<file path="src/rtl/vector_scalar_operand_sequencer.sv">
// Broadcasts one scalar/immediate operand to every active element of a vector
// instruction, one element per accepted lane handshake.
module vector_scalar_operand_sequencer #(
  parameter int unsigned VL_WIDTH = 7
) (
  input  logic                clk_i,
  input  logic                rst_i,
  input  logic                req_valid_i,
  output logic                req_ready_o,
  input  logic [1:0]          operand_src_i,
  input  logic [4:0]          imm5_i,
  input  logic [63:0]         scalar_i,
  input  logic [VL_WIDTH-1:0] vl_i,
  input  logic                flush_i,
  output logic                elem_valid_o,
  input  logic                elem_ready_i,
  output logic [63:0]         elem_data_o,
  output logic [VL_WIDTH-1:0] elem_idx_o,
  output logic                elem_last_o,
  output logic                done_o,
  output logic                error_o,
  output logic                busy_o
);

  localparam int unsigned DATA_W = 64;

  typedef enum logic [0:0] {
    IDLE  = 1'b0,
    ISSUE = 1'b1
  } state_t;

  localparam logic [1:0] SRC_SCALAR = 2'b00;
  localparam logic [1:0] SRC_SEXT   = 2'b01;
  localparam logic [1:0] SRC_ZEXT   = 2'b10;

  state_t              state_q, state_d;
  logic [VL_WIDTH-1:0] vl_q, vl_d;
  logic [VL_WIDTH-1:0] idx_d, idx_nxt;
  logic [DATA_W-1:0]   data_d;
  logic                valid_d, last_d, done_d, error_d;
  logic                accept;

  assign accept  = req_valid_i & req_ready_o;
  assign idx_nxt = VL_WIDTH'(elem_idx_o + 1'b1);

  // State register and registered outputs
  always_ff @(posedge clk_i) begin
    if (rst_i) begin
      state_q      <= IDLE;
      vl_q         <= '0;
      req_ready_o  <= 1'b0;
      elem_valid_o <= 1'b0;
      elem_data_o  <= '0;
      elem_idx_o   <= '0;
      elem_last_o  <= 1'b0;
      done_o       <= 1'b0;
      error_o      <= 1'b0;
      busy_o       <= 1'b0;
    end else begin
      state_q      <= state_d;
      vl_q         <= vl_d;
      req_ready_o  <= (state_d == IDLE);
      elem_valid_o <= valid_d;
      elem_data_o  <= data_d;
      elem_idx_o   <= idx_d;
      elem_last_o  <= last_d;
      done_o       <= done_d;
      error_o      <= error_d;
      busy_o       <= (state_d == ISSUE);
    end
  end

  // Next-state and next-output logic; flush outranks the element handshake
  always_comb begin
    state_d = state_q;
    vl_d    = vl_q;
    data_d  = elem_data_o;
    idx_d   = elem_idx_o;
    valid_d = elem_valid_o;
    last_d  = elem_last_o;
    done_d  = 1'b0;
    error_d = 1'b0;

    unique case (state_q)
      IDLE: begin
        valid_d = 1'b0;
        last_d  = 1'b0;
        if (accept) begin
          if (operand_src_i == 2'b11) begin
            error_d = 1'b1;
          end else if (vl_i == '0) begin
            done_d = 1'b1;
          end else begin
            unique case (operand_src_i)
              SRC_SCALAR: data_d = scalar_i;
              SRC_SEXT:   data_d = {{59{imm5_i[4]}}, imm5_i};
              SRC_ZEXT:   data_d = {59'b0, imm5_i};
              default:    data_d = elem_data_o;
            endcase
            vl_d    = vl_i;
            idx_d   = '0;
            last_d  = (vl_i == VL_WIDTH'(1));
            valid_d = 1'b1;
            state_d = ISSUE;
          end
        end
      end
      ISSUE: begin
        if (flush_i) begin
          state_d = IDLE;
          valid_d = 1'b0;
          last_d  = 1'b0;
        end else if (elem_ready_i) begin
          if (elem_last_o) begin
            state_d = IDLE;
            valid_d = 1'b0;
            last_d  = 1'b0;
            done_d  = 1'b1;
          end else begin
            idx_d  = idx_nxt;
            last_d = (idx_nxt == VL_WIDTH'(vl_q - 1'b1));
          end
        end
      end
      default: state_d = IDLE;
    endcase
  end

endmodule

</file>
<file path="config.mk">
export PLATFORM = asap7
export DESIGN_NAME = vector_scalar_operand_sequencer
export DESIGN_NICKNAME = d
export VERILOG_FILES = /design/src/rtl/vector_scalar_operand_sequencer.sv
export SDC_FILE = /design/constraint.sdc
export NUM_CORES = 1
export LEC_CHECK = 0
export ABC_AREA = 1
export BUFFER_PORTS_ARGS = -buffer_cell BUFx4_ASAP7_75t_R
export CAP_MARGIN = 20
export CELL_PAD_IN_SITES_DETAIL_PLACEMENT = 1
export CELL_PAD_IN_SITES_GLOBAL_PLACEMENT = 2
export CORE_MARGIN = 1.5
export CORE_UTILIZATION = 32
export CORNER = BC
export CTS_CLUSTER_DIAMETER = 8
export DETAILED_ROUTE_END_ITERATION = 6
export PLACE_DENSITY = 0.84
export SYNTH_ARGS = -nofsm -noshare
export SYNTH_HDL_FRONTEND = slang
export SYNTH_SLANG_ARGS = --single-unit
</file>
<file path="constraint.sdc">
# times in ps, capacitances in fF
create_clock -name clk_i -period 250 [get_ports clk_i]
set_input_delay 12.5 -clock clk_i [delete_from_list [all_inputs] [get_ports clk_i]]
set_output_delay 12.5 -clock clk_i [all_outputs]
set_load 2 [all_outputs]
</file>
<file path="asap7_excerpts/config.mk">
# Excerpt of asap7/config.mk
# The design's config.mk overrides what is set with ?=.
export DONT_USE_CELLS          = *x1p*_ASAP7* *xp*_ASAP7*
export DONT_USE_CELLS          += SDF* ICG*
export IO_PLACER_H             ?= M4
export IO_PLACER_V             ?= M5
export PLACE_DENSITY ?= 0.60
export MIN_ROUTING_LAYER       ?= M2
export MIN_CLK_ROUTING_LAYER   ?= M4
export MAX_ROUTING_LAYER       ?= M7
</file>
<file path="asap7_excerpts/tech.lef">
# Excerpt of asap7/lef/asap7_tech_1x_201209.lef
LAYER M2
  TYPE ROUTING ;
  DIRECTION HORIZONTAL ;
  WIDTH 0.018 ;
  PITCH 0.045 0.036 ;
END M2
LAYER M3
  TYPE ROUTING ;
  DIRECTION VERTICAL ;
  PITCH 0.036 ;
  WIDTH 0.018 ;
END M3
LAYER M4
  TYPE ROUTING ;
  DIRECTION HORIZONTAL ;
  PITCH 0.048 ;
  WIDTH 0.024 ;
END M4
LAYER M5
  TYPE ROUTING ;
  DIRECTION VERTICAL ;
  PITCH 0.048 ;
  WIDTH 0.024 ;
END M5
LAYER M6
  TYPE ROUTING ;
  DIRECTION HORIZONTAL ;
  PITCH 0.064 ;
  WIDTH 0.032 ;
END M6
LAYER M7
  TYPE ROUTING ;
  DIRECTION VERTICAL ;
  PITCH 0.064 ;
  WIDTH 0.032 ;
  TYPE ROUTING ;
  DIRECTION VERTICAL ;
END M7
# Excerpt of asap7/lef/asap7sc7p5t_28_R_1x_220121a.lef
SITE asap7sc7p5t
  CLASS CORE ;
  SIZE 0.054 BY 0.270 ;
END asap7sc7p5t
</file>
<file path="asap7_excerpts/setRC.tcl">
# Excerpt of asap7/setRC.tcl
# Resistance in kohm and capacitance in fF, per um of wire. Final timing uses extracted values instead.
set_layer_rc -layer M2 -resistance 4.62311E-02 -capacitance 1.84542E-01
set_layer_rc -layer M3 -resistance 3.63251E-02 -capacitance 1.53955E-01
set_layer_rc -layer M4 -resistance 2.03083E-02 -capacitance 1.89434E-01
set_layer_rc -layer M5 -resistance 1.93005E-02 -capacitance 1.71593E-01
set_layer_rc -layer M6 -resistance 1.18619E-02 -capacitance 1.76146E-01
set_layer_rc -layer M7 -resistance 1.25311E-02 -capacitance 1.47030E-01
set_wire_rc -signal -resistance 3.23151E-02 -capacitance 1.73323E-01
set_wire_rc -clock -resistance 5.13971E-02 -capacitance 1.44549E-01
</file>
<file path="asap7_excerpts/cells.lib">
/* Excerpt of the cell library that the flow read, with its values unchanged. It holds, for a
   selection of cell families, the type with the most instances after synthesis (run 1). It also
   covers part of the worst setup path after layout (run 1). Delay tables are given for some arcs of
   that path. Of an arc's conditions, only those that set its delay on the path are kept. Further
   tables are examples, with their first few index points only. Units and nominal conditions, the
   same in each file, are given once. Everything else is left out. */
/* asap7/lib/NLDM/asap7sc7p5t_AO_RVT_FF_nldm_211120.lib.gz */
library (asap7sc7p5t_AO_RVT_FF_nldm_211120) {
  delay_model : table_lookup;
  capacitive_load_unit (1,ff);
  leakage_power_unit : "1pW";
  time_unit : "1ps";
  voltage_unit : "1V";
  nom_temperature : 0;
  nom_voltage : 0.77;
  operating_conditions (PVT_0P77V_0C) {
    process : 1;
    temperature : 0;
    voltage : 0.77;
  }
  cell (AO21x1_ASAP7_75t_R) {
    area : 0.08748;
    leakage_power () {
      value : 82.0151;
    }
    pin (Y) {
      direction : output;
      function : "(A1 * A2) + (B)";
    }
    pin (A1) {
      direction : input;
      capacitance : 0.620008;
    }
    pin (A2) {
      direction : input;
      capacitance : 0.634173;
    }
    pin (B) {
      direction : input;
      capacitance : 0.634463;
    }
  }
}
/* asap7/lib/NLDM/asap7sc7p5t_INVBUF_RVT_FF_nldm_220122.lib.gz */
library (asap7sc7p5t_INVBUF_RVT_FF_nldm_211120) {
  cell (BUFx2_ASAP7_75t_R) {
    area : 0.0729;
    leakage_power () {
      value : 86.9786;
    }
    pin (Y) {
      direction : output;
      function : "A";
    }
    pin (A) {
      direction : input;
      capacitance : 0.577042;
    }
  }
  cell (INVx1_ASAP7_75t_R) {
    area : 0.04374;
    leakage_power () {
      value : 32.6162;
    }
    pin (Y) {
      direction : output;
      function : "!A";
    }
    pin (A) {
      direction : input;
      capacitance : 0.683716;
    }
  }
}
/* asap7/lib/NLDM/asap7sc7p5t_OA_RVT_FF_nldm_211120.lib.gz */
library (asap7sc7p5t_OA_RVT_FF_nldm_211120) {
  lu_table_template (delay_template_7x7_x1) {
    variable_1 : input_net_transition;
    variable_2 : total_output_net_capacitance;
  }
  cell (OA21x2_ASAP7_75t_R) {
    area : 0.10206;
    leakage_power () {
      value : 118.393;
    }
    pin (Y) {
      direction : output;
      function : "(A1 * B) + (A2 * B)";
    }
    pin (A1) {
      direction : input;
      capacitance : 0.618357;
    }
    pin (A2) {
      direction : input;
      capacitance : 0.64849;
    }
    pin (B) {
      direction : input;
      capacitance : 0.636321;
    }
  }
  cell (OAI21x1_ASAP7_75t_R) {
    area : 0.11664;
    pin (Y) {
      direction : output;
      function : "(!A1 * !A2) + (!B)";
      timing () {
        related_pin : "B";
        timing_sense : negative_unate;
        timing_type : combinational;
        when : "(!A1 * A2)";
        cell_fall (delay_template_7x7_x1) {
          index_1 ("5, 10, 20, 40, 80, 160, 320");
          index_2 ("0.72, 1.44, 2.88, 5.76, 11.52, 23.04, 46.08");
          values ( \
            "6.41503, 7.94793, 10.8912, 16.7177, 28.2227, 51.147, 97.0031", \
            "7.78411, 9.36725, 12.2977, 18.1639, 29.6751, 52.5956, 98.4508", \
            "9.66994, 11.7389, 15.2334, 21.1872, 32.652, 55.5896, 101.466", \
            "12.1052, 14.8063, 19.3571, 26.8192, 38.8282, 61.7045, 107.501", \
            "15.1958, 18.5703, 24.6103, 34.2527, 49.8587, 74.4561, 119.809", \
            "19.0765, 23.6156, 31.3625, 44.044, 64.2325, 95.8091, 145.462", \
            "23.9002, 29.6323, 39.6863, 56.1053, 82.5741, 124.173, 187.561" \
          );
        }
      }
    }
    pin (A1) {
      direction : input;
      capacitance : 1.23921;
    }
    pin (A2) {
      direction : input;
      capacitance : 1.07892;
    }
    pin (B) {
      direction : input;
      capacitance : 1.37889;
    }
  }
}
/* asap7/lib/NLDM/asap7sc7p5t_SIMPLE_RVT_FF_nldm_211120.lib.gz */
library (asap7sc7p5t_SIMPLE_RVT_FF_nldm_250407) {
  lu_table_template (delay_template_7x7) {
    variable_1 : input_net_transition;
    variable_2 : total_output_net_capacitance;
  }
  cell (AND4x2_ASAP7_75t_R) {
    area : 0.11664;
    pin (Y) {
      direction : output;
      function : "(A * B * C * D)";
      timing () {
        related_pin : "B";
        timing_sense : positive_unate;
        timing_type : combinational;
        cell_rise (delay_template_7x7) {
          index_1 ("5, 10, 20, 40, 80, 160, 320");
          index_2 ("1.44, 2.88, 5.76, 11.52, 23.04, 46.08, 92.16");
          values ( \
            "25.0869, 28.3533, 33.6849, 42.6622, 58.7168, 89.4469, 150.343", \
            "26.0284, 29.3006, 34.6245, 43.6034, 59.6647, 90.3998, 151.292", \
            "28.0405, 31.3066, 36.6259, 45.605, 61.6656, 92.4086, 153.307", \
            "31.7898, 35.1173, 40.4947, 49.5146, 65.6185, 96.3557, 157.226", \
            "37.4246, 40.7826, 46.2263, 55.3756, 71.7192, 102.561, 163.428", \
            "45.8357, 49.3269, 54.8835, 64.0628, 80.3542, 111.429, 172.51", \
            "57.8999, 61.711, 67.5984, 77.0484, 93.4662, 124.503, 185.355" \
          );
        }
      }
    }
    pin (A) {
      direction : input;
      capacitance : 0.656848;
    }
    pin (B) {
      direction : input;
      capacitance : 0.613642;
    }
    pin (C) {
      direction : input;
      capacitance : 0.611367;
    }
    pin (D) {
      direction : input;
      capacitance : 0.629098;
    }
  }
  cell (NAND2x1_ASAP7_75t_R) {
    area : 0.08748;
    pin (Y) {
      direction : output;
      function : "(!A) + (!B)";
      timing () {
        related_pin : "B";
        timing_sense : negative_unate;
        timing_type : combinational;
        cell_fall (delay_template_7x7) {
          index_1 ("5, 10, 20, 40, 80, 160, 320");
          index_2 ("0.72, 1.44, 2.88, 5.76, 11.52, 23.04, 46.08");
          values ( \
            "5.07962, 6.60964, 9.56679, 15.401, 26.994, 50.1675, 96.4414", \
            "6.2146, 8.04685, 11.0664, 16.9149, 28.5445, 51.6913, 98.0291", \
            "7.52647, 9.95867, 13.8238, 19.9753, 31.6101, 54.7895, 101.113", \
            "9.01385, 12.2779, 17.3905, 25.3686, 37.7962, 60.9974, 107.375", \
            "10.4924, 14.7092, 21.5665, 32.2384, 48.427, 73.4517, 119.847", \
            "11.2839, 16.9624, 26.0131, 40.2937, 61.8858, 94.5008, 144.766", \
            "10.0819, 17.6799, 29.8127, 48.5209, 77.6413, 121.129, 186.739" \
          );
        }
      }
    }
    pin (A) {
      direction : input;
      capacitance : 1.07898;
    }
    pin (B) {
      direction : input;
      capacitance : 1.08055;
    }
  }
}
/* asap7/lib/NLDM/asap7sc7p5t_SEQ_RVT_FF_nldm_220123.lib */
library (asap7sc7p5t_SEQ_RVT_FF_nldm_220123) {
  power_lut_template (passive_power_template_7x1) {
    variable_1 : input_transition_time;
  }
  cell (DFFHQNx1_ASAP7_75t_R) {
    area : 0.2916;
    leakage_power () {
      value : 150.698;
    }
    pin (QN) {
      direction : output;
      function : "IQN";
    }
    pin (CLK) {
      direction : input;
      capacitance : 0.52201;
      internal_power () {
        when : "(!D * !QN)";
        fall_power (passive_power_template_7x1) {
          index_1 ("5, 10, 20");
          values ( \
            "0.729938, 0.724046, 0.718802" \
          );
        }
      }
    }
    pin (D) {
      direction : input;
      capacitance : 0.62135;
    }
    ff (IQN,IQNN) {
      clocked_on : "CLK";
      next_state : "!D";
    }
  }
}
</file>
==> Word level (Yosys, flattened, before mapping) <==
Index checks and enable logic that the tools add are counted.
{ "word_totals": {"ff_bits": 84, "latchBits": 0, "ram_bits": 0, "mem_bits_ro": 0, "inputBits": 83, "output_inout_bits": 77, "word_cells": 72, "mem_count": 0} }
{ "op_classes": {"n_addsub": 2, "n_mul": 0, "div": 0, "n_lt_le_gt_ge": 0, "eq_ne": 13, "shifts": 0, "muxes": 34, "bitwise": 6, "reduce_logical": 8} }
{ "ops": {"columns": ["cell", "count"], "rows": [
  ["$pmux W64 S3", 1],
  ["$mux W7", 6],
  ["$mux W1", 22],
  ["$pmux W7 S2", 1],
  ["$ne A2 B2 Y1 const B", 6],
  ["$pmux W1 S2", 4],
  ["$add A7 B1 Y7 const B", 1],
  ["$eq A7 B1 Y1 const B", 1],
  ["$eq A7 B7 Y1", 1],
  ["$logic_not A7 Y1", 1],
  ["$sub A7 B1 Y7 const B", 1],
  ["$ne A3 B3 Y1 const B", 2],
  ["$reduce_and A6 Y1", 1],
  ["$not A1 Y1", 5],
  ["$reduce_and A5 Y1", 1],
  ["$eq A2 B2 Y1 const B", 2],
  ["$reduce_and A4 Y1", 1],
  ["$reduce_bool A3 Y1", 1],
  ["$reduce_or A3 Y1", 1],
  ["$eq A2 B1 Y1 const B", 1],
  ["$logic_not A2 Y1", 1],
  ["$reduce_and A2 Y1", 1],
  ["$and A1 B1 Y1", 1]
]} }

==> Depth between registers and ports, before layout <==
Gate-level depths: netlist (run 1).
{ "depth": {"word_depth": 6, "ltp_mapped": 10, "depth_no_buf": 10} }

==> Worst setup path after synthesis (run 1) <==
Ideal clock, no wire load.
{ "synth_timing": {"path_kind": "reg2reg", "startpoint": "register elem_idx_o[0]", "endpoint": "register elem_last_o", "setup_time_ps": 15.4, "arrival_time_ps": 176.3, "required_ps": 234.6, "setup_slack_ps": 58.3, "stages_incl_launch_ff": 8, "path_buffers": 0, "synth_period_minus_slack_ps": 191.7, "path_cell_list": "DFFHQNx1 > NOR2x1 > NAND3x1 > NOR3x1 > XOR2x2 > XOR2x2 > NAND2x1 > AOI21x1"} }
{ "synth_between": {"elab_chain_cells": 6} }
{ "synth_rtl": {"columns": ["item", "line_no", "text"], "rows": [
  ["from (decl)", "18", "output logic [VL_WIDTH-1:0] elem_idx_o,"],
  ["from (signal assigned)", "65", "elem_idx_o <= idx_d;"],
  ["$add A7 B1 Y7", "44", "assign idx_nxt = VL_WIDTH'(elem_idx_o + 1'b1);"],
  ["$eq A7 B7 Y1", "121", "last_d = (idx_nxt == VL_WIDTH'(vl_q - 1'b1));"],
  ["$mux W1", "114", "if (elem_last_o) begin"],
  ["$mux W1", "113", "end else if (elem_ready_i) begin"],
  ["$mux W1", "109", "if (flush_i) begin"],
  ["$pmux W1 S2", "84", "unique case (state_q)"],
  ["to (signal assigned)", "66", "elem_last_o <= last_d;"],
  ["to (decl)", "19", "output logic elem_last_o,"]
]} }
No other way between the ends. The select of a mux whose other input is x is not followed.
A chain may end at the register's enable or synchronous reset.

==> Worst setup path after layout (run 1) <==
{ "layout_timing": {"startpoint": "register req_ready_o", "endpoint": "register elem_idx_o[1]"} }
{ "layout_between": {"elab_chain_cells": 3} }
{ "layout_rtl": {"columns": ["item", "line_no", "text"], "rows": [
  ["from (decl)", "9", "output logic req_ready_o,"],
  ["from (signal assigned)", "62", "req_ready_o <= (state_d == IDLE);"],
  ["$and A1 B1 Y1", "43", "assign accept = req_valid_i & req_ready_o;"],
  ["$ne A2 B2 Y1 (no source line)", null, null],
  ["$reduce_and A6 Y1 (no source line)", null, null]
]} }
No other way between the ends.

==> Use of the excerpt's cells after synthesis (run 1) <==
{ "synth_cell_usage": {"columns": ["cell_type", "count", "total_area_um2"], "rows": [
  ["OA21x2", 142, 14.493],
  ["DFFHQNx1", 84, 24.494],
  ["INVx1", 84, 3.674],
  ["AO21x1", 66, 5.774],
  ["BUFx2", 26, 1.895],
  ["NAND2x1", 19, 1.662],
  ["OAI21x1", 11, 1.283],
  ["AND4x2", 1, 0.117],
  ["other types (16)", 88, 9.725],
  ["all cells", 521, 63.117]
]} }

==> Worst setup path after layout (run 1), arc by arc <==
Extracted parasitics: loads include the wires, and delays are computed at the effective capacitance, not at the whole load.
{ "layout_launch": {"path_kind": "reg2reg", "launch_clock_arrival_ps": 47.9} }
{ "layout_arcs": {"columns": ["cell_type", "pins", "edge_in_out", "input_wire_delay_ps", "in_slew_ps", "fanout", "output_load_fF", "cell_delay_ps", "t_out_ps"], "rows": [
  ["DFFHQNx1", "CLK->QN", "rise->fall", 0.0, 19.9, 1, 1.39, 39.7, 87.6],
  ["INVx2", "A->Y", "fall->rise", 0.1, 17.0, 3, 2.13, 8.9, 96.7],
  ["AND4x2", "B->Y", "rise->rise", 0.1, 10.9, 3, 2.98, 29.6, 126.4],
  ["OAI21x1", "B->Y", "rise->fall", 0.2, 16.9, 3, 2.83, 14.1, 140.7],
  ["BUFx3", "A->Y", "fall->fall", 0.3, 19.0, 16, 13.01, 25.2, 166.1],
  ["OA21x2", "B->Y", "fall->fall", 1.3, 27.5, 8, 10.81, 30.2, 197.6],
  ["NOR2x2", "B->Y", "fall->rise", 1.3, 33.4, 7, 8.53, 23.5, 222.4],
  ["NAND2x1", "B->Y", "rise->fall", 0.7, 34.5, 1, 1.32, 11.1, 234.2],
  ["AOI21x1", "A2->Y", "fall->rise", 0.2, 14.6, 1, 0.86, 10.0, 244.3]
]} }
{ "layout_path_end": {"arrival_time_ps": 244.4, "required_ps": 287.3, "setup_slack_ps": 42.9} }

==> flow_summary.json, run 1 <==
{
  "via_per_inst": 6.271,
  "dp.final_hpwl_mm": 1.320,
  "cp_slowest_cell": "DFFHQNx1",
  "start_util_pct": 32.77,
  "ant_nets": 0,
  "wire_per_inst_um": 2.196,
  "setup_ws_ps": 42.89,
  "max_freq_mhz": 4828,
  "period_minus_slack_ps": 207.1,
  "grt-ovfl-total": 0,
  "cts_buffer_depth": 2,
  "critPathRequiredTime_ps": 287,
  "numClockSinks": 84,
  "syn_avg_cell_area_um2": 0.1211,
  "clk_pin_slew_worst_paths_ps": 22,
  "cts_tree": "built",
  "fin_crit_sh_pct": 82.84,
  "cp-start-kind": "flip-flop",
  "yosysSeqAreaShare_pct": 38.81,
  "num_rows": 51,
  "multiInputGateArea_um2": 31.39,
  "portBuffers": 159,
  "min_from": "scalar_i[49]",
  "yosys.area_share.adder_pct": 0,
  "synth_comb_area_leader": "compound AO/OA/AOI/OAI gates",
  "slowest_delay_ps": 40,
  "p_leak_nw": 55.56,
  "placed_cells": 756,
  "r2r-start": "req_ready_o",
  "finalHoldViolCount": 0,
  "path_cells": "INVx2, AND4x2, OAI21x1, BUFx3, OA21x2, NOR2x2, NAND2x1, AOI21x1",
  "clk_latency_ps": 48,
  "fin_worst_skew_ps": 2.913,
  "io_pins": 160,
  "rsz0062_at_grt": "false",
  "outcome": "finished, final reports clean",
  "hold_depth": 4,
  "cp.arrival_ps": 244,
  "fp.dieW_um": 17.04,
  "synth_compound_area_share_pct": 36.36,
  "finalInstanceArea_um2": 84.02,
  "cts_made_buffers": 9,
  "setup_violations": 0,
  "area_delta_synth_final_pct": 33.12,
  "reg2regPathDepth": 8,
  "cp_max_fo": 16,
  "die_area_um2": 290.5,
  "synth_nets": 604,
  "syn_area_um2": 63.12,
  "final_cells": 787,
  "path_class": "flip-flop to flip-flop",
  "ir_worst_vdd_mv": 3.820,
  "final_net_count": 763,
  "mostFrequentLayoutCells": "BUFx4, OA21x2, DFFHQNx1",
  "grt_pass1_vias": 5124,
  "layout_commonest_cell": "BUFx4",
  "pwr_density_cell_nw_per_um2": 16040,
  "place_congestion": 0.5518,
  "fp.dieH_um": 17.04,
  "hold_path.class": "input pin to flip-flop",
  "filler_cell_count": 1286,
  "core-area_um2": 192.6,
  "firstDrtPassIters": 4,
  "drive_gt1_share_pct": 55.62,
  "cts-root-buf": "BUFx4",
  "pre_cts_slack_ps": 42.54,
  "synthXorXnorAreaFrac_pct": 3.835,
  "drv_slew": 0,
  "drt-total-wl_mm": 1.728,
  "yosysUniqueCellTypes": 24,
  "yosys.area_share.simple_pct": 9.540,
  "synthCells": 521,
  "drv_cap": 0,
  "grt_pass1_wl_mm": 2.652,
  "relSlewSlack_pct": 57.39,
  "drt_iter0_drc": 99,
  "dpl-instance-area_um2": 80.61,
  "yosys_warnings": 1,
  "end_kind": "flip-flop",
  "grt.total_usage_pct": 7.253,
  "antenna_cells": 0,
  "grt_max_degree": 59,
  "rrSetupSlack_ps": 43,
  "critPathLaunch": "req_ready_o",
  "cts_max_level": 3,
  "tightest_slew_ps": 136.4,
  "setup_tns_ps": 0,
  "seq_area_um2": 24.49,
  "vias": 4935,
  "drc": 0,
  "ys_ff_latch": 84
}
==> worst max-delay path: cells and delay by family, from the launching register on <==
kind,cells,cell delay [ps]
buffers and inverters,2,34
DFF,1,40
and+or+nand+nor,3,64
AOI/OAI and AO/OA,3,54
==> kinds of logic after synthesis <==
group / after synthesis
AND/OR/NAND/NOR: 61
buffers and inverters: 130
XOR/XNOR: 15
AO/OA/AOI/OAI: 231
flip-flops: 84
==> stage by stage <==
stage,power [mW],hold WS [ps],util (%)
2_1_floorplan,0.8264,18.16,-
3_3_place_gp,0.9430,33.43,41.86
3_5_place_dp,0.9468,33.63,41.86
4_1_cts,1.358,0.2316,43.59
5_1_grt,1.387,1.073,43.63
6_report,1.348,4.695,43.63
==> flip-flops by register name, indices dropped and copies added (netlist names) <==
| name | cells |
|---|---|
| elem_idx_o | 7 |
| error_o | 1 |
| elem_data_o | 64 |
| state_q | 1 |
| elem_last_o | 1 |
| done_o | 1 |
| req_ready_o | 1 |
| elem_valid_o | 1 |
| vl_q | 7 |
==> worst paths after layout <==
| check | endpoint |
|---|---|
| setup / recovery | elem_idx_o[1] |
| hold / removal | elem_data_o[49] |
| setup reg to reg | elem_idx_o[1] |
| hold reg to reg | error_o |
==> area by class of cell <==
type	count	share of cell area [%]
multi-input combinational	307	37.36
sequential	84	29.15
timing repair buffer	187	22.31
inverter	91	4.876
tap	102	3.540
clock buffer	14	2.499
clock inverter	2	0.2603
==> synthesized netlist by cell type, drive strengths merged <==
cell	n	area, µm²
OA21	142	14.49
INV	91	4.082
DFFHQN	84	24.49
AO21	66	5.774
BUF	39	3.149
NOR2	20	1.808
NAND2	19	1.662
XOR2	14	2.260
OAI21	11	1.283
AND2	10	0.9331
AOI21	10	1.166
NOR3	4	0.6415
AND3	3	0.2624
NAND3	3	0.4811
OA211	2	0.2333
AND4	1	0.1166
AND5	1	0.1166
XNOR2	1	0.1604
==> where the power goes <==
part | switching (mW) | internal [mW] | total [mW]
clock network | 0.195 | 0.223 | 0.418
logic | 0.153 | 0.211 | 0.364
registers | 0.0124 | 0.553 | 0.565
total | 0.360 | 0.987 | 1.35
==> per-layer routing <==
layer | share of wire (%) | vias up | routed length, µm | track usage (%)
M7 | 0 | - | 0 | 0
M6 | 0 | 0 | 0 | 0
M5 | 5.6 | 0 | 97 | 2.902
M4 | 12 | 86 | 212 | 4.531
M3 | 43 | 254 | 745 | 13.47
M2 | 39 | 2595 | 673 | 14.87
M1 | - | 2000 | - | -
==> repair_timing <==
action / in CTS / in global routing
hold endpoints to repair: 17 / 1
hold buffers: 14 / 1
resized for setup: 0 / 0
setup buffers: 0 / 0
Power figures use the tool's default switching activity.
==> run 2, diff against run 1 <==
==> constraint.sdc (replaced) <==
# times in ps, capacitances in fF
create_clock -name clk_i -period 200 [get_ports clk_i]
set_input_delay 10 -clock clk_i [delete_from_list [all_inputs] [get_ports clk_i]]
set_output_delay 10 -clock clk_i [all_outputs]
set_load 2 [all_outputs]
==> flow_summary.json, run 2 (synthesis gave the netlist of run 1 again) <==
{
  "cts_max_level": 3,
  "vias": 5058,
  "ant_nets": 0,
  "fin_worst_skew_ps": 2.524,
  "wire_per_inst_um": 2.089,
  "drt-total-wl_mm": 1.707,
  "via_per_inst": 6.191,
  "p_leak_nw": 57.10,
  "place_congestion": 0.5430,
  "endpoint": "elem_data_o[2]",
  "drc": 0,
  "r2r-end": "elem_data_o[2]",
  "hold_path.class": "input pin to flip-flop",
  "path_cells": "AND4x2, OAI21x1, BUFx6f, OA21x2, OA21x2",
  "rsz0062_at_grt": "false",
  "cts_resized": 0,
  "reg2regPathDepth": 5,
  "tightest_slew_ps": 90.04,
  "setup_tns_ps": 0,
  "fin_crit_sh_pct": 96.65,
  "core-area_um2": 192.6,
  "cts-root-buf": "BUFx4",
  "clk_pin_slew_worst_paths_ps": 21,
  "cpMostUsedCell": "OA21x2",
  "final_cells": 817,
  "area_delta_synth_final_pct": 36.04,
  "firstDrtPassIters": 4,
  "top_register": "elem_data_o",
  "drive_gt1_share_pct": 57.48,
  "cp_max_fo": 63,
  "grt_pass1_vias": 5032,
  "cp.arrival_ps": 242,
  "drv_cap": 0,
  "die_area_um2": 290.5,
  "io_pins": 160,
  "slowest_delay_ps": 50,
  "start_util_pct": 32.77,
  "rrSetupSlack_ps": 7,
  "largest_register_ff_count": 64,
  "cts_buffer_depth": 2,
  "cp-start-kind": "flip-flop",
  "grt_pass1_wl_mm": 2.595,
  "numClockSinks": 84,
  "outcome": "finished, final reports clean",
  "max_freq_mhz": 5173,
  "min_from": "scalar_i[56]",
  "path_class": "flip-flop to flip-flop",
  "drt_iter0_drc": 77,
  "pwr_density_cell_nw_per_um2": 18480,
  "grt-ovfl-total": 0,
  "dp.final_hpwl_mm": 1.289,
  "power_mw": 1.587,
  "antenna_cells": 0,
  "layout_commonest_cell": "BUFx4",
  "cts_made_buffers": 9,
  "fp.dieW_um": 17.04,
  "drv_slew": 0,
  "cp_slowest_cell": "DFFHQNx1",
  "r2r-start": "state_q",
  "setup_violations": 0,
  "grt.total_usage_pct": 7.081,
  "fp.dieH_um": 17.04,
  "grt_max_degree": 64,
  "mostFrequentLayoutCells": "BUFx4, OA21x2, DFFHQNx1",
  "relSlewSlack_pct": 71.86,
  "cts_tree": "built",
  "period_minus_slack_ps": 193.3,
  "finalHoldViolCount": 0,
  "placed_cells": 765,
  "portBuffers": 159,
  "final_net_count": 793,
  "critPathLaunch": "state_q",
  "ir_worst_vdd_mv": 4.185,
  "end_kind": "flip-flop",
  "critPathRequiredTime_ps": 248,
  "num_rows": 51,
  "clk_latency_ps": 48,
  "reg_top3": "elem_data_o: 64 flops, elem_idx_o: 7 flops, vl_q: 7 flops"
}
==> run 2: cell types whose count changed in the layout (fill, tap and decap cells not counted), sizes merged <==
cell,delta
INV,+2
BUF,+28
==> run 2: cell type report <==
class	instances	area, µm²
Multi-Input combinational cell	307	31.39
Timing Repair Buffer	217	21.18
Tap cell	102	2.974
Fill cell	1282	106.7
Clock buffer	12	1.341
Clock inverter	4	0.3791
Inverter	91	4.097
Sequential cell	84	24.49
==> run 2: worst min path at each step <==
| stage | endpoint | slack, ps | depth (start not counted) |
|---|---|---|---|
| final | elem_data_o[56] | 3 | 4 |
| after CTS | elem_data_o[31] | 0.3 | 4 |
| after global placement | elem_idx_o[5] | 32 | 2 |
| after floorplan | error_o | 16 | 1 |
| after detailed placement | elem_idx_o[5] | 32 | 2 |
| after global routing | elem_data_o[48] | 0.04 | 4 |
==> run 2: critical path, delay by kind of cell (launching register included) <==
| family | cells | cell delay, ps |
|---|---|---|
| DFF | 1 | 50 |
| buffers and inverters | 1 | 26 |
| AOI/OAI and AO/OA | 3 | 62 |
| and+or+nand+nor | 1 | 33 |
==> run 2: through the flow <==
step | util (%) | setup slack [ps] | instance area (µm²) | hold slack [ps]
2_1_floorplan | - | 8.293 | 63.12 | 15.66
5_1_grt | 44.58 | 0.7986 | 85.86 | 0.03950
6_report | 44.58 | 6.695 | 85.86 | 2.565
3_3_place_gp | 42.33 | 16.73 | 81.52 | 31.71
4_1_cts | 43.86 | 14.49 | 84.48 | 0.3327
3_5_place_dp | 42.33 | 12.26 | 81.52 | 31.91
==> run 2: report_power, final <==
part           internal (mW)  total (mW)  switching, mW  leakage [nW]
clock network          0.175       0.413          0.239          1.34
logic                  0.273       0.467          0.194          42.0
registers              0.691       0.706         0.0151          13.7
total                   1.14        1.59          0.448          57.1
==> run 2: per-layer routing <==
layer  wire length (µm)  GRT usage [%]  part of all wire (%)  vias up
M7                    0              0                     0        -
M6                    0              0                     0        0
M5                   86          2.648                   5.0        0
M4                  189          4.395                    11       92
M3                  749          12.98                    44      264
M2                  681          14.91                    40     2642
M1                    -              -                     -     2060
==> run 2: timing repair <==
item / 4_1_cts / 5_1_grt
endpoints found under the hold margin: 18 / 19
hold buffers: 17 / 19
setup buffers: 0 / 0
==> run 3, diff against run 2 <==
--- a/config.mk
+++ b/config.mk
@@ -15,6 +15,7 @@
 export CORNER = BC
 export CTS_CLUSTER_DIAMETER = 8
 export DETAILED_ROUTE_END_ITERATION = 6
+export GPL_TIMING_DRIVEN = 0
 export PLACE_DENSITY = 0.84
 export SYNTH_ARGS = -nofsm -noshare
 export SYNTH_HDL_FRONTEND = slang
==> flow_summary.json, run 3 (synthesis gave the netlist of run 1 again) <==
{
  "dpl-instance-area_um2": 82.22,
  "pwr_density_cell_nw_per_um2": 20070,
  "reg_top3": "elem_data_o: 64 flops, elem_idx_o: 7 flops, vl_q: 7 flops",
  "pre_cts_slack_ps": -7.399,
  "path_class": "flip-flop to flip-flop",
  "pwr-share-comb_pct": 27.0,
  "core-area_um2": 192.6,
  "grt_pass1_wl_mm": 2.722,
  "filler_cell_count": 1320,
  "tightest_slew_ps": 39.49,
  "clk_latency_ps": 49,
  "start_util_pct": 32.77,
  "power_switching_mw": 0.4579,
  "top_register": "elem_data_o",
  "mostFrequentLayoutCells": "BUFx4, OA21x2, INVx1",
  "post-route-util_pct": 46.32,
  "power_mw": 1.790,
  "grt-ovfl-total": 0,
  "cts_made_buffers": 9,
  "num_rows": 51,
  "cts-root-buf": "BUFx4",
  "setup_violations": 0,
  "io_pins": 160,
  "critPathRequiredTime_ps": 243,
  "final_cells": 851,
  "end_kind": "flip-flop",
  "fp.dieW_um": 17.04,
  "final_net_count": 827,
  "outcome": "finished, final reports clean",
  "power_frac_clock_pct": 33.5,
  "fp.dieH_um": 17.04,
  "vias": 5213,
  "die_area_um2": 290.5,
  "setup_ws_ps": 6.994,
  "finalHoldViolCount": 0,
  "portBuffers": 158,
  "layout_commonest_cell": "BUFx4",
  "place_congestion": 0.5608,
  "clk_pin_slew_worst_paths_ps": 21,
  "cp.arrival_ps": 236,
  "drive_gt1_share_pct": 59.95,
  "cts_buffer_depth": 2,
  "cp_max_fo": 4,
  "cell_internal_pwr_mw": 1.332,
  "area_delta_synth_final_pct": 41.35,
  "placed_cells": 781,
  "cts_max_level": 3,
  "fin_crit_sh_pct": 96.50,
  "numClockSinks": 84,
  "hold_path.class": "input pin to flip-flop",
  "grt_max_degree": 15,
  "p_leak_nw": 60.25,
  "switching_share_pct": 25.58,
  "largest_register_ff_count": 64,
  "seqPwrFrac_pct": 39.5,
  "drt-total-wl_mm": 1.796,
  "grt_pass1_vias": 5185,
  "firstDrtPassIters": 3,
  "dp.final_hpwl_mm": 1.397,
  "fin_worst_skew_ps": 3.160,
  "antenna_cells": 0,
  "drt_iter0_drc": 52,
  "cts_tree": "built",
  "drv_slew": 0,
  "wire_per_inst_um": 2.110,
  "ir_worst_vdd_mv": 4.870,
  "grt.total_usage_pct": 7.509,
  "drv_cap": 0,
  "ant_nets": 0,
  "cp-start-kind": "flip-flop",
  "relSlewSlack_pct": 87.66,
  "period_minus_slack_ps": 193.0,
  "finalInstanceArea_um2": 89.22,
  "drc": 0,
  "max_freq_mhz": 5181,
  "via_per_inst": 6.126
}
## run 3: timing repair
| action | 4_1_cts | 5_1_grt |
|---|---|---|
| pin swaps | 1 | 1 |
| hold buffers | 20 | 25 |
| setup buffers | 1 | 8 |
| endpoints found under the setup margin | 1 | 11 |
| resized for setup | 2 | 4 |
| endpoints found under the hold margin | 20 | 25 |
## run 3: power groups by stage
| stage | Sequential (mW) | Combinational [mW] | Clock [mW] |
|---|---|---|---|
| 2_1_floorplan | 0.730 | 0.303 | 0 |
| 3_3_place_gp | 0.731 | 0.459 | 0 |
| 3_5_place_dp | 0.732 | 0.462 | 0 |
| 4_1_cts | 0.707 | 0.472 | 0.607 |
| 5_1_grt | 0.708 | 0.507 | 0.623 |
| 6_report | 0.706 | 0.484 | 0.600 |
## run 3: metrics by stage
stage          hold WS (ps)  setup TNS, ps
2_1_floorplan         15.66              0
3_3_place_gp          33.41         -4.974
3_5_place_dp          33.43         -7.399
4_1_cts             0.09822              0
5_1_grt             0.03755        -0.1252
6_report              2.341              0
## run 3: path summary, 6_finish.rpt
kind,to,slack (ps),cells after the start,start
min,elem_data_o[14],2,4,scalar_i[14]
min reg2reg,elem_data_o[38],46,2,elem_data_o[38]
max,elem_last_o,7,7,elem_idx_o[1]
max reg2reg,elem_last_o,7,7,elem_idx_o[1]
## run 3: cell type report
class / count / area [µm²] / area share (%)
timing repair buffer: 212 / 20.25 / 22.70
clock buffer: 15 / 2.610 / 2.925
sequential: 84 / 24.55 / 27.52
tap: 102 / 2.974 / 3.334
clock inverter: 1 / 0.1166 / 0.1307
multi-input combinational: 307 / 31.45 / 35.25
buffer: 39 / 3.178 / 3.563
inverter: 91 / 4.082 / 4.576
## run 3: routing by layer
metal  track usage (%)  up-vias  wire [µm]
M1                   -     2128          -
M2               15.68     2734        714
M3               13.64      254        797
M4               4.490       97        184
M5               3.282        0         99
M6                   0        0          0
M7                   0        -          0
## run 3: critical path: stages (launching register included)
cell and delay, ps:
DFFHQNx2 50, NOR2x1 19, NAND3x1 25, NOR3x1 20
XOR2x2 30, XOR2x2 25, NAND2x1 8, AOI21x1 9
